==> src/rtl/pipe_ctrl.sv <==
// Pipeline control: stall merge, jump redirect, interrupt entry
// sequencing and a stall watchdog for the 5-stage RV32 core.
module pipe_ctrl #(
  parameter int ADDR_WIDTH    = 32,
  parameter int STALL_TIMEOUT = 1024
) (
  input  logic                  clk_i,
  input  logic                  rst_i,
  input  logic                  stallreq_if_i,
  input  logic                  stallreq_id_i,
  input  logic                  stallreq_exe_i,
  input  logic                  stallreq_mem_i,
  input  logic                  jump_i,
  input  logic [ADDR_WIDTH-1:0] jump_addr_i,
  input  logic                  int_req_i,
  input  logic [ADDR_WIDTH-1:0] int_addr_i,
  output logic [5:0]            stall_o,
  output logic                  flush_jump_o,
  output logic                  flush_int_o,
  output logic                  pc_we_o,
  output logic [ADDR_WIDTH-1:0] pc_o,
  output logic                  int_ack_o,
  output logic                  stall_timeout_o
);

  localparam int CW = $clog2(STALL_TIMEOUT) + 1;
  localparam logic [CW-1:0] LIMIT = CW'(STALL_TIMEOUT);

  typedef enum logic [1:0] {
    IDLE,
    DRAIN,
    FLUSH
  } state_t;

  state_t          state;
  state_t          state_nxt;
  logic [CW-1:0]   cnt;
  logic [CW-1:0]   cnt_nxt;
  logic            timeout_q;
  logic [5:0]      stall_req;

  // Highest requesting stage wins; it and everything upstream stop.
  always_comb begin
    stall_req = 6'b000000;
    if (stallreq_mem_i)      stall_req = 6'b011111;
    else if (stallreq_exe_i) stall_req = 6'b001111;
    else if (stallreq_id_i)  stall_req = 6'b000111;
    else if (stallreq_if_i)  stall_req = 6'b000011;
  end

  always_comb begin
    state_nxt = state;
    case (state)
      IDLE: begin
        if (int_req_i) state_nxt = DRAIN;
      end
      DRAIN: begin
        if (!int_req_i)
          state_nxt = IDLE;
        else if (!stallreq_mem_i && !stallreq_exe_i && !jump_i)
          state_nxt = FLUSH;
      end
      FLUSH:   state_nxt = IDLE;
      default: state_nxt = IDLE;
    endcase
  end

  always_comb begin
    stall_o      = 6'b000000;
    flush_jump_o = 1'b0;
    flush_int_o  = 1'b0;
    pc_we_o      = 1'b0;
    pc_o         = '0;
    int_ack_o    = 1'b0;
    if (!rst_i) begin
      if (state == FLUSH) begin
        flush_int_o = 1'b1;
        pc_we_o     = 1'b1;
        pc_o        = int_addr_i;
        int_ack_o   = 1'b1;
      end else begin
        stall_o = stall_req;
        if (state == DRAIN) stall_o[1:0] = 2'b11;
        if (jump_i && !stallreq_mem_i) begin
          flush_jump_o = 1'b1;
          pc_we_o      = 1'b1;
          pc_o         = jump_addr_i;
        end
      end
    end
  end

  always_comb begin
    cnt_nxt = '0;
    if (stall_o[0])
      cnt_nxt = (cnt == LIMIT) ? cnt : cnt + CW'(1);
  end

  assign stall_timeout_o = timeout_q & ~rst_i;

  always_ff @(posedge clk_i or posedge rst_i) begin
    if (rst_i) begin
      state     <= IDLE;
      cnt       <= '0;
      timeout_q <= 1'b0;
    end else begin
      state     <= state_nxt;
      cnt       <= cnt_nxt;
      timeout_q <= timeout_q | (cnt_nxt == LIMIT);
    end
  end

endmodule

==> config.mk <==
export PLATFORM = ihp-sg13g2
export DESIGN_NAME = pipe_ctrl
export DESIGN_NICKNAME = d
export VERILOG_FILES = /design/src/rtl/pipe_ctrl.sv
export SDC_FILE = /design/constraint.sdc
export NUM_CORES = 1
export LEC_CHECK = 0
export BUFFER_PORTS_ARGS = -buffer_cell sg13g2_buf_2
export CAP_MARGIN = 30
export CORE_UTILIZATION = 44
export DETAILED_ROUTE_END_ITERATION = 6
export HOLD_SLACK_MARGIN = 0.05
export PLACE_DENSITY_LB_ADDON = 0.1
export SETUP_SLACK_MARGIN = 0.4
export SLEW_MARGIN = 20
export SYNTH_ARGS = -nofsm -noshare
export SYNTH_HDL_FRONTEND = slang
export SYNTH_SLANG_ARGS = --single-unit
==> constraint.sdc <==
create_clock -name clk_i -period 3.3 [get_ports clk_i]
set_clock_uncertainty 0.15 [all_clocks]
set_input_delay 0.825 -clock clk_i [delete_from_list [all_inputs] [get_ports clk_i]]
set_output_delay 0.825 -clock clk_i [all_outputs]
set_load 0.01 [all_outputs]
==> impl_metrics.ini, run 1 <==
[synthesis]
ys_ff_latch = 14
yosys_most_used_dff = dfrbpq_1
synth-warning-count = 1
ys_top_cells_by_count = inv_1, a22oi_1, nor2_1
syn_area_sq_um = 2100
syn_inst = 170
yosysUniqueCellTypes = 25
synth_most_common_cell = inv_1
postSynthAreaPerCell_sq_um = 12.3
synth.area.top_cells = dfrbpq_1, a22oi_1, inv_1
netlist.area_leader.share = 0.327
yosysTopAreaCell = dfrbpq_1
yosysSeqAreaShare = 0.327
synthesis.nets = 242

[pwr]
power_uw = 359
clock_power_share = 0.142
power_switching_uw = 70.2
power_density_nw_per_um2 = 114
switching_share = 0.195
combinationalPowerShare = 0.207
leakagePower_nw = 91.6
seqPwrFrac = 0.651
p_int_uw = 289
vdd_drop_max_mv = 1.15

[timing]
hold_violations = 0
timing.fmax_mhz = 375
rsz0062_at_grt = false
min_period_ns = 2.67
hold_ws_ns = 0.153
max_slew_margin = 0.907
fin_ws_ns = 0.633
finalSetupViolCount = 0
tns_ns = 0
maxSlewViolCount = 0
drv_fanout = 0
fin_crit_sh = 0.808
worstMarginPinSlew_ns = 0.234

[placed_design]
dp_slack_ns = 0.528
dpl_cell_area_sq_um = 3130
place_hpwl_mm = 6.68
io_buffers = 113
gp_congestion = 0.519
dp.cells = 285

[worst_setup_path]
critPathRequiredTime_ns = 2.32
slowest_stage = buf_1
endpoint_kind = output port
path_class = input pin to output port
path_cells = buf_2 -> inv_1 -> and3_1 -> nor2b_2 -> buf_1 -> a22oi_1 -> inv_1 -> buf_2
arrival_ns = 1.69
critPathMaxStageDelay_ns = 0.18
path_max_fanout = 7
cp-start-kind = input pin

[route]
viasPerCell = 5.51
dr.first_iter.drc_count = 100
wirelength_mm = 7.47
drc = 0
antenna_left = 0
wl_metal3_mm = 2.64
vias = 1588
metal4_length_microns = 346
dr.pass1.iters = 4
metal2_length_mm = 4.49
wl_per_cell_microns = 25.9

[floorplanning]
die_w_microns = 104
io-pin-count = 115
die-area_sq_um = 10800
die_h_microns = 104
row_count = 17
start_util = 0.476
core_sq_um = 4410
tapcell.inserted = 0

[cts]
cts-buffers-inserted = 3
root_buffer = buf_2
cts_setup_buffers = 0
path_clk_slew_ns = 0.07
cts-htree-levels = 1
cts_tree = built
holdBufCountCts = 0
clockBufferDepth = 2
cts_sinks = 14
clk_latency_ns = 0.17

[grt]
grt_max_degree = 9
grt_pass1_vias = 1488
antenna_found_initial = 0
overflow = 0
grt_pass1_wl_mm = 11.0
track_usage = 0.0941

[finish]
antennaDiodeCount = 0
fin_util = 0.717
drive_above_1_share = 0.420
fin_nets = 362
final_cells = 288
area.growth.synth_to_final_pct = 50.7
final_cell_area_sq_um = 3160

[outcome]
outcome = finished, final reports clean

[worst_hold_path]
hp-class = flip-flop to flip-flop

[job]
drv_cap = 0
[layout by cell type (no fill, tap or decap)]
cell type  instances
xnor2_1            7
nor4_2             2
nor4_1             2
nand4_1            6
nand2_1            5
nor3_2             1
nor2b_1            1
a22oi_1           33
buf_2            116
and3_1             3
o21ai_1            4
nand3_1            3
or2_1              1
buf_1             13
or2_2              1
xor2_1             3
mux2_1             1
inv_1             42
nor2_1            16
or4_1              2
and4_1             2
dfrbpq_1          14
tielo              1
a21oi_1            3
nor2b_2            1
nor3_1             5
[critical path: cells and delay by family]
kind            cells  cell delay, ns
buf+inv             5            0.46
compound gates      1            0.11
simple gates        2            0.30
[area by class of cell]
class,instances,area (sq um)
Clock buffer,3,27.2
Fill cell,251,1250
Tie cell,1,7.26
Inverter,42,229
Sequential cell,14,686
Timing Repair Buffer,126,1120
Multi-Input combinational cell,102,1100
[logic make-up after synthesis]
kind of cell,synth area share
XOR/XNOR,0.0692
other,0.00346
flip-flops,0.327
multiplexers,0.00865
AO/OA/AOI/OAI,0.201
AND/OR/NAND/NOR,0.241
buffers and inverters,0.150
[final timing paths]
kind,startpoint,endpoint,slack (ns),cells past startpoint
setup reg to reg,cnt[3]$_DFF_PP0_,timeout_q$_DFF_PP0_,1.88,5
min in group asynchronous,rst_i,state[0]$_DFFE_PP0P_,1.01,3
hold / removal,timeout_q$_DFF_PP0_,timeout_q$_DFF_PP0_,0.15,2
hold reg to reg,timeout_q$_DFF_PP0_,timeout_q$_DFF_PP0_,0.15,2
setup / recovery,rst_i,pc_o[3],0.63,8
max in group asynchronous,rst_i,cnt[6]$_DFF_PP0_,1.75,4
[power groups by stage]
stage          combinational, mW  clock, mW  sequential, mW
3_3_place_gp              0.0726          0           0.239
3_5_place_dp              0.0742          0           0.239
2_1_floorplan             0.0279          0           0.238
4_1_cts                   0.0744     0.0527           0.234
5_1_grt                   0.0813     0.0591           0.234
6_report                  0.0744     0.0509           0.234
[metal layers]
| metal | global-route usage | part of all wire | up-vias |
|---|---|---|---|
| Metal1 | - | - | 820 |
| Metal2 | 0.275 | 0.60 | 709 |
| Metal3 | 0.118 | 0.35 | 59 |
| Metal4 | 0.00451 | 0.046 | 0 |
| Metal5 | 0 | 0 | - |
[sequential cells by signal, indices dropped and copies added (netlist names)]
signal,count
timeout_q,1
cnt,11
state,2
[what timing repair did]
item | CTS | global route
resized for setup | 0 | 1
hold endpoints to repair | 0 | 0
setup endpoints to repair | 0 | 1
(Power assumes the default switching activity.)
==> run 2: changes to the inputs <==
CORE_UTILIZATION = 41   (was 44)
clock period = 2.7 ns   (was 3.3 ns; I/O delays follow)
==> run 2 against run 1 <==
  * Design area is 8.0% higher
  * Clock power up 55%
  * Global-route usage down 0.97 points
  * Sequential cell count unchanged
  * Final cell count grew 2.4%
  * Critical path type unchanged
  * Highest routed layer unchanged
  * Sequential power grew 24%
  * Utilization decreased by 1.1 points
  * Critical path depth is 1 higher
==> impl_metrics.ini, run 2 (synthesis results as in run 1) <==
[cts]
cts_sinks = 14
clockBufferDepth = 2
clk_latency_ns = 0.17
cts-buffers-inserted = 3
cts-htree-levels = 1
path_clk_slew_ns = 0.04
holdBufCountCts = 0
root_buffer = buf_4
cts_tree = built

[worst_setup_path]
cp-start-kind = input pin
critPathRequiredTime_ns = 1.88
arrival_ns = 1.43
path_max_fanout = 6
path_class = input pin to output port
endpoint_kind = output port

[grt]
track_usage = 0.0844
grt_pass1_vias = 1599
antenna_found_initial = 0
grt_max_degree = 9
overflow = 0
grt_pass1_wl_mm = 10.5

[placed_design]
place_hpwl_mm = 6.31
gp_congestion = 0.481
io_buffers = 113
dp.cells = 287
dp_slack_ns = 0.252

[outcome]
outcome = finished, final reports clean

[timing]
drv_fanout = 0
fin_ws_ns = 0.447
tns_ns = 0
hold_violations = 0
timing.fmax_mhz = 444
rsz0062_at_grt = false
maxSlewViolCount = 0
min_period_ns = 2.25
finalSetupViolCount = 0
worstMarginPinSlew_ns = 0.229
fin_crit_sh = 0.835
max_slew_margin = 0.909

[pwr]
vdd_drop_max_mv = 3.41
power_density_nw_per_um2 = 138
seqPwrFrac = 0.612
switching_share = 0.183
power_switching_uw = 86.4
combinationalPowerShare = 0.220
clock_power_share = 0.167
leakagePower_nw = 118
p_int_uw = 385

[route]
vias = 1597
antenna_left = 0
viasPerCell = 5.41
wirelength_mm = 7.40
dr.first_iter.drc_count = 87
drc = 0
dr.pass1.iters = 4
wl_per_cell_microns = 25.1

[finish]
largest-register = cnt
fin_nets = 369
fin_util = 0.707
largest_register_ffs = 11
final_cells = 295
drive_above_1_share = 0.444
final_cell_mix = buf_2, inv_1, a22oi_1
reg_top3 = cnt: 11 flops, state: 2 flops, timeout_q: 1 flops
antennaDiodeCount = 0
area.growth.synth_to_final_pct = 62.7
final_common_cell = buf_2

[floorplanning]
row_count = 18
start_util = 0.434
core_sq_um = 4830
die_h_microns = 107
die-area_sq_um = 11400
die_w_microns = 107
tapcell.inserted = 0
io-pin-count = 115

[worst_hold_path]
hp-class = flip-flop to flip-flop

[job]
drv_cap = 0
## run 2: power by group through the flow
stage / combinational [mW] / sequential, mW / clock, mW
6_report: 0.104 / 0.289 / 0.0789
4_1_cts: 0.0925 / 0.289 / 0.0818
3_5_place_dp: 0.0901 / 0.292 / 0
3_3_place_gp: 0.0895 / 0.292 / 0
5_1_grt: 0.113 / 0.289 / 0.0901
2_1_floorplan: 0.0341 / 0.291 / 0
## run 2: worst paths after layout
kind | cells after the start | to | slack, ns | startpoint
min in group asynchronous | 3 | state[0]$_DFFE_PP0P_ | 0.76 | rst_i
worst max-delay path | 9 | pc_o[15] | 0.45 | stallreq_mem_i
worst min register to register | 2 | timeout_q$_DFF_PP0_ | 0.15 | timeout_q$_DFF_PP0_
worst min-delay path | 2 | timeout_q$_DFF_PP0_ | 0.15 | timeout_q$_DFF_PP0_
max in group asynchronous | 4 | cnt[4]$_DFF_PP0_ | 1.36 | rst_i
worst max register to register | 5 | timeout_q$_DFF_PP0_ | 1.32 | cnt[3]$_DFF_PP0_
## run 2: what timing repair did
item                                    CTS  global route
setup buffers                             3             2
endpoints found under the setup margin   22            30
gates resized for setup                   7            15
pin swaps                                 0             3
## run 2: stage by stage
stage | power [mW] | hold slack [ns] | instance area [sq um]
floorplan | 0.325 | 0.112 | 2100
global placement | 0.382 | 0.134 | 3150
detailed placement | 0.382 | 0.134 | 3150
CTS | 0.463 | 0.147 | 3240
global route | 0.492 | 0.186 | 3420
finish | 0.472 | 0.146 | 3420
## run 2: layer usage
layer,routed length [microns],track usage,vias up
Metal5,0,0,-
Metal1,-,-,838
Metal4,154,0,0
Metal3,3540,0.139,27
Metal2,3700,0.206,732
## run 2: cell type report
cell class | instances | area, sq um
sequential | 14 | 686
inverter | 42 | 232
fill | 227 | 1420
multi-input combinational | 102 | 1100
tie | 1 | 7.26
clock buffer | 3 | 43.5
timing repair buffer | 133 | 1350
## run 2: critical path: stages
cell,delay [ns]
buf_8,0.06
inv_2,0.03
and3_1,0.12
nor2b_2,0.15
buf_8,0.12
buf_8,0.07
a22oi_1,0.06
inv_1,0.04
buf_2,0.09
==> run 3: changes to the inputs <==
ABC_AREA = 1   (was unset)
CORE_UTILIZATION = 38   (was 41)
clock period = 1.95 ns   (was 2.7 ns; I/O delays follow)
==> run 3 against run 2 <==
  * Register-to-register slack got worse by 0.85 ns
  * Worst setup slack got worse by 0.35 ns
  * Critical path depth fell by 1
  * Design area rose by 20%
  * Hold slack got worse by 0.022 ns
  * Highest routed layer unchanged
  * Area after synthesis rose by 6.4%
  * Die area rose by 9.8%
  * First-iteration DRC count fell by 13%
  * Power rose by 48%
  * Largest power group unchanged
  * Wire length rose by 15%
  * Synthesized cell count rose by 27%
  * Non-clock buffer count rose by 20
==> impl_metrics.ini, run 3 <==
[outcome]
outcome = finished, final reports clean

[grt]
grt_pass1_vias = 1756
grt_pass1_wl_mm = 11.3
track_usage = 0.0816
overflow = 0
antenna_found_initial = 0
grt_max_degree = 9

[timing]
finalSetupViolCount = 0
hold_violations = 0
maxSlewViolCount = 0
timing.fmax_mhz = 540
worstMarginPinSlew_ns = 0.224
tns_ns = 0
max_slew_margin = 0.911
fin_crit_sh = 0.949
drv_fanout = 0
min_period_ns = 1.85
rsz0062_at_grt = true

[cts]
cts_tree = built
cts_sinks = 14
cts-htree-levels = 1
clockBufferDepth = 2
cts-buffers-inserted = 3
root_buffer = buf_4
clk_latency_ns = 0.17
path_clk_slew_ns = 0.05

[finish]
area.growth.synth_to_final_pct = 82.9
fin_nets = 437
final_common_cell = buf_2
reg_top3 = cnt: 11 flops, state: 2 flops, timeout_q: 1 flops
antennaDiodeCount = 0
final_cell_area_sq_um = 4080
drive_above_1_share = 0.457
final_cells = 363
largest-register = cnt
largest_register_ffs = 11
final_cell_mix = buf_2, inv_1, nand2_1

[floorplanning]
start_util = 0.407
die_w_microns = 112
die_h_microns = 112
die-area_sq_um = 12500
io-pin-count = 115
tapcell.inserted = 0
row_count = 19
core_sq_um = 5480

[synthesis]
postSynthAreaPerCell_sq_um = 10.3
yosysSeqAreaShare = 0.307
netlist.area_leader.share = 0.307
synthesis.nets = 288
synth-warning-count = 1
yosysUniqueCellTypes = 22
syn_area_sq_um = 2230
yosysTopAreaCell = dfrbpq_1
ys_ff_latch = 14
synth_most_common_cell = inv_1
yosys_most_used_dff = dfrbpq_1
ys_top_cells_by_count = inv_1, nand2_1, o21ai_1
synth.area.top_cells = dfrbpq_1, nand2_1, inv_1
syn_inst = 216

[route]
wirelength_mm = 8.48
drc = 0
viasPerCell = 4.95
vias = 1798
dr.pass1.iters = 4
dr.first_iter.drc_count = 76
antenna_left = 0
wl_per_cell_microns = 23.4

[worst_setup_path]
slowest_stage = buf_2
path_common_cell = buf_8
rr_worst_depth = 10
path_cells = buf_16 -> inv_8 -> nor3_2 -> nand2_2 -> buf_8 -> buf_8 -> o21ai_1 -> buf_2
cp-start-kind = input pin
crit_end = pc_o[14]
r2r_slack_ns = 0.47
arrival_ns = 1.21
crit_start = jump_i
critPathRequiredTime_ns = 1.31
endpoint_kind = output port
path_class = input pin to output port
r2r-start = cnt[2]$_DFF_PP0_
critPathMaxStageDelay_ns = 0.13
path_max_fanout = 8
worstReg2RegEnd = timeout_q$_DFF_PP0_

[pwr]
leakagePower_nw = 127
power_uw = 698
vdd_drop_max_mv = 1.04
power_density_nw_per_um2 = 171

[worst_hold_path]
hold_path_depth = 1
hp-class = flip-flop to flip-flop
worst_hold_startpoint = state[1]$_DFFE_PP0P_

[placed_design]
io_buffers = 113
dpl_cell_area_sq_um = 3300
dp.cells = 332
gp_congestion = 0.619
place_hpwl_mm = 6.14

[job]
drv_cap = 0
run 3: changes by cell type after synthesis, sizes merged, moves of 3 or more:
cell   previous run  this run
a22oi            33         0
inv              42        59
nand2             5        47
nand3             3        10
nand4             6         2
nor2             16        19
nor2b             2         5
nor3              6         9
nor4              4         0
o21ai             4        33
xnor2             7         1
xor2              3         0
run 3: cells by family (layout without fill, tap and decap cells):
group | after synthesis | after routing | share of synthesized area
buffers and inverters | 68 | 215 | 0.175
other | 1 | 1 | 0.00325
flip-flops | 14 | 14 | 0.307
XOR/XNOR | 1 | 1 | 0.00650
AO/OA/AOI/OAI | 36 | 36 | 0.149
AND/OR/NAND/NOR | 96 | 96 | 0.359
run 3: cell type report:
type | instances | area [sq um]
clock buffers | 3 | 43.5
multi-input cells | 133 | 1210
flip-flops and latches | 14 | 689
repair buffers | 153 | 1790
fillers | 256 | 1400
tie cells | 1 | 7.26
inverters | 59 | 345
run 3: worst min path at each step:
stage               slack, ns                    to
finish                   0.12  state[1]$_DFFE_PP0P_
global route             0.14  state[1]$_DFFE_PP0P_
CTS                      0.14  state[1]$_DFFE_PP0P_
detailed placement       0.12  state[1]$_DFFE_PP0P_
global placement         0.11  state[1]$_DFFE_PP0P_
floorplan                 0.1  state[1]$_DFFE_PP0P_
run 3: worst max-delay path: cells and delay by family:
kind | cells | cell delay (ns)
and+or+nand+nor | 2 | 0.20
AOI/OAI and AO/OA | 1 | 0.12
buffers and inverters | 5 | 0.40
run 3: where the power goes:
part | internal, mW | switching (mW)
sequential | 0.391 | 0.00365
clock | 0.0568 | 0.0569
combinational | 0.114 | 0.0758
run 3: repair_timing:
item                       in CTS  in global routing
setup endpoints to repair      38                 42
pin swaps                      12                 12
resized for setup              30                 32
hold buffers                    0                  0
cloned                          0                  0
setup buffers                  17                 11
run 3: metrics by stage:
step | utilization | hold slack (ns) | setup WS, ns
global route | 0.745 | 0.137 | 0.0779
global placement | 0.602 | 0.114 | 0.130
detailed placement | 0.602 | 0.125 | 0.122
CTS | 0.681 | 0.138 | 0.199
floorplan | - | 0.0978 | 0.361
finish | 0.745 | 0.125 | 0.0991
run 3: routing by layer:
layer | wire (microns) | part of all wire | vias up | track usage
Metal5 | 0 | 0 | - | 0
Metal4 | 386 | 0.046 | 0 | 0
Metal3 | 3820 | 0.45 | 63 | 0.141
Metal2 | 4280 | 0.50 | 782 | 0.192
Metal1 | - | - | 953 | -
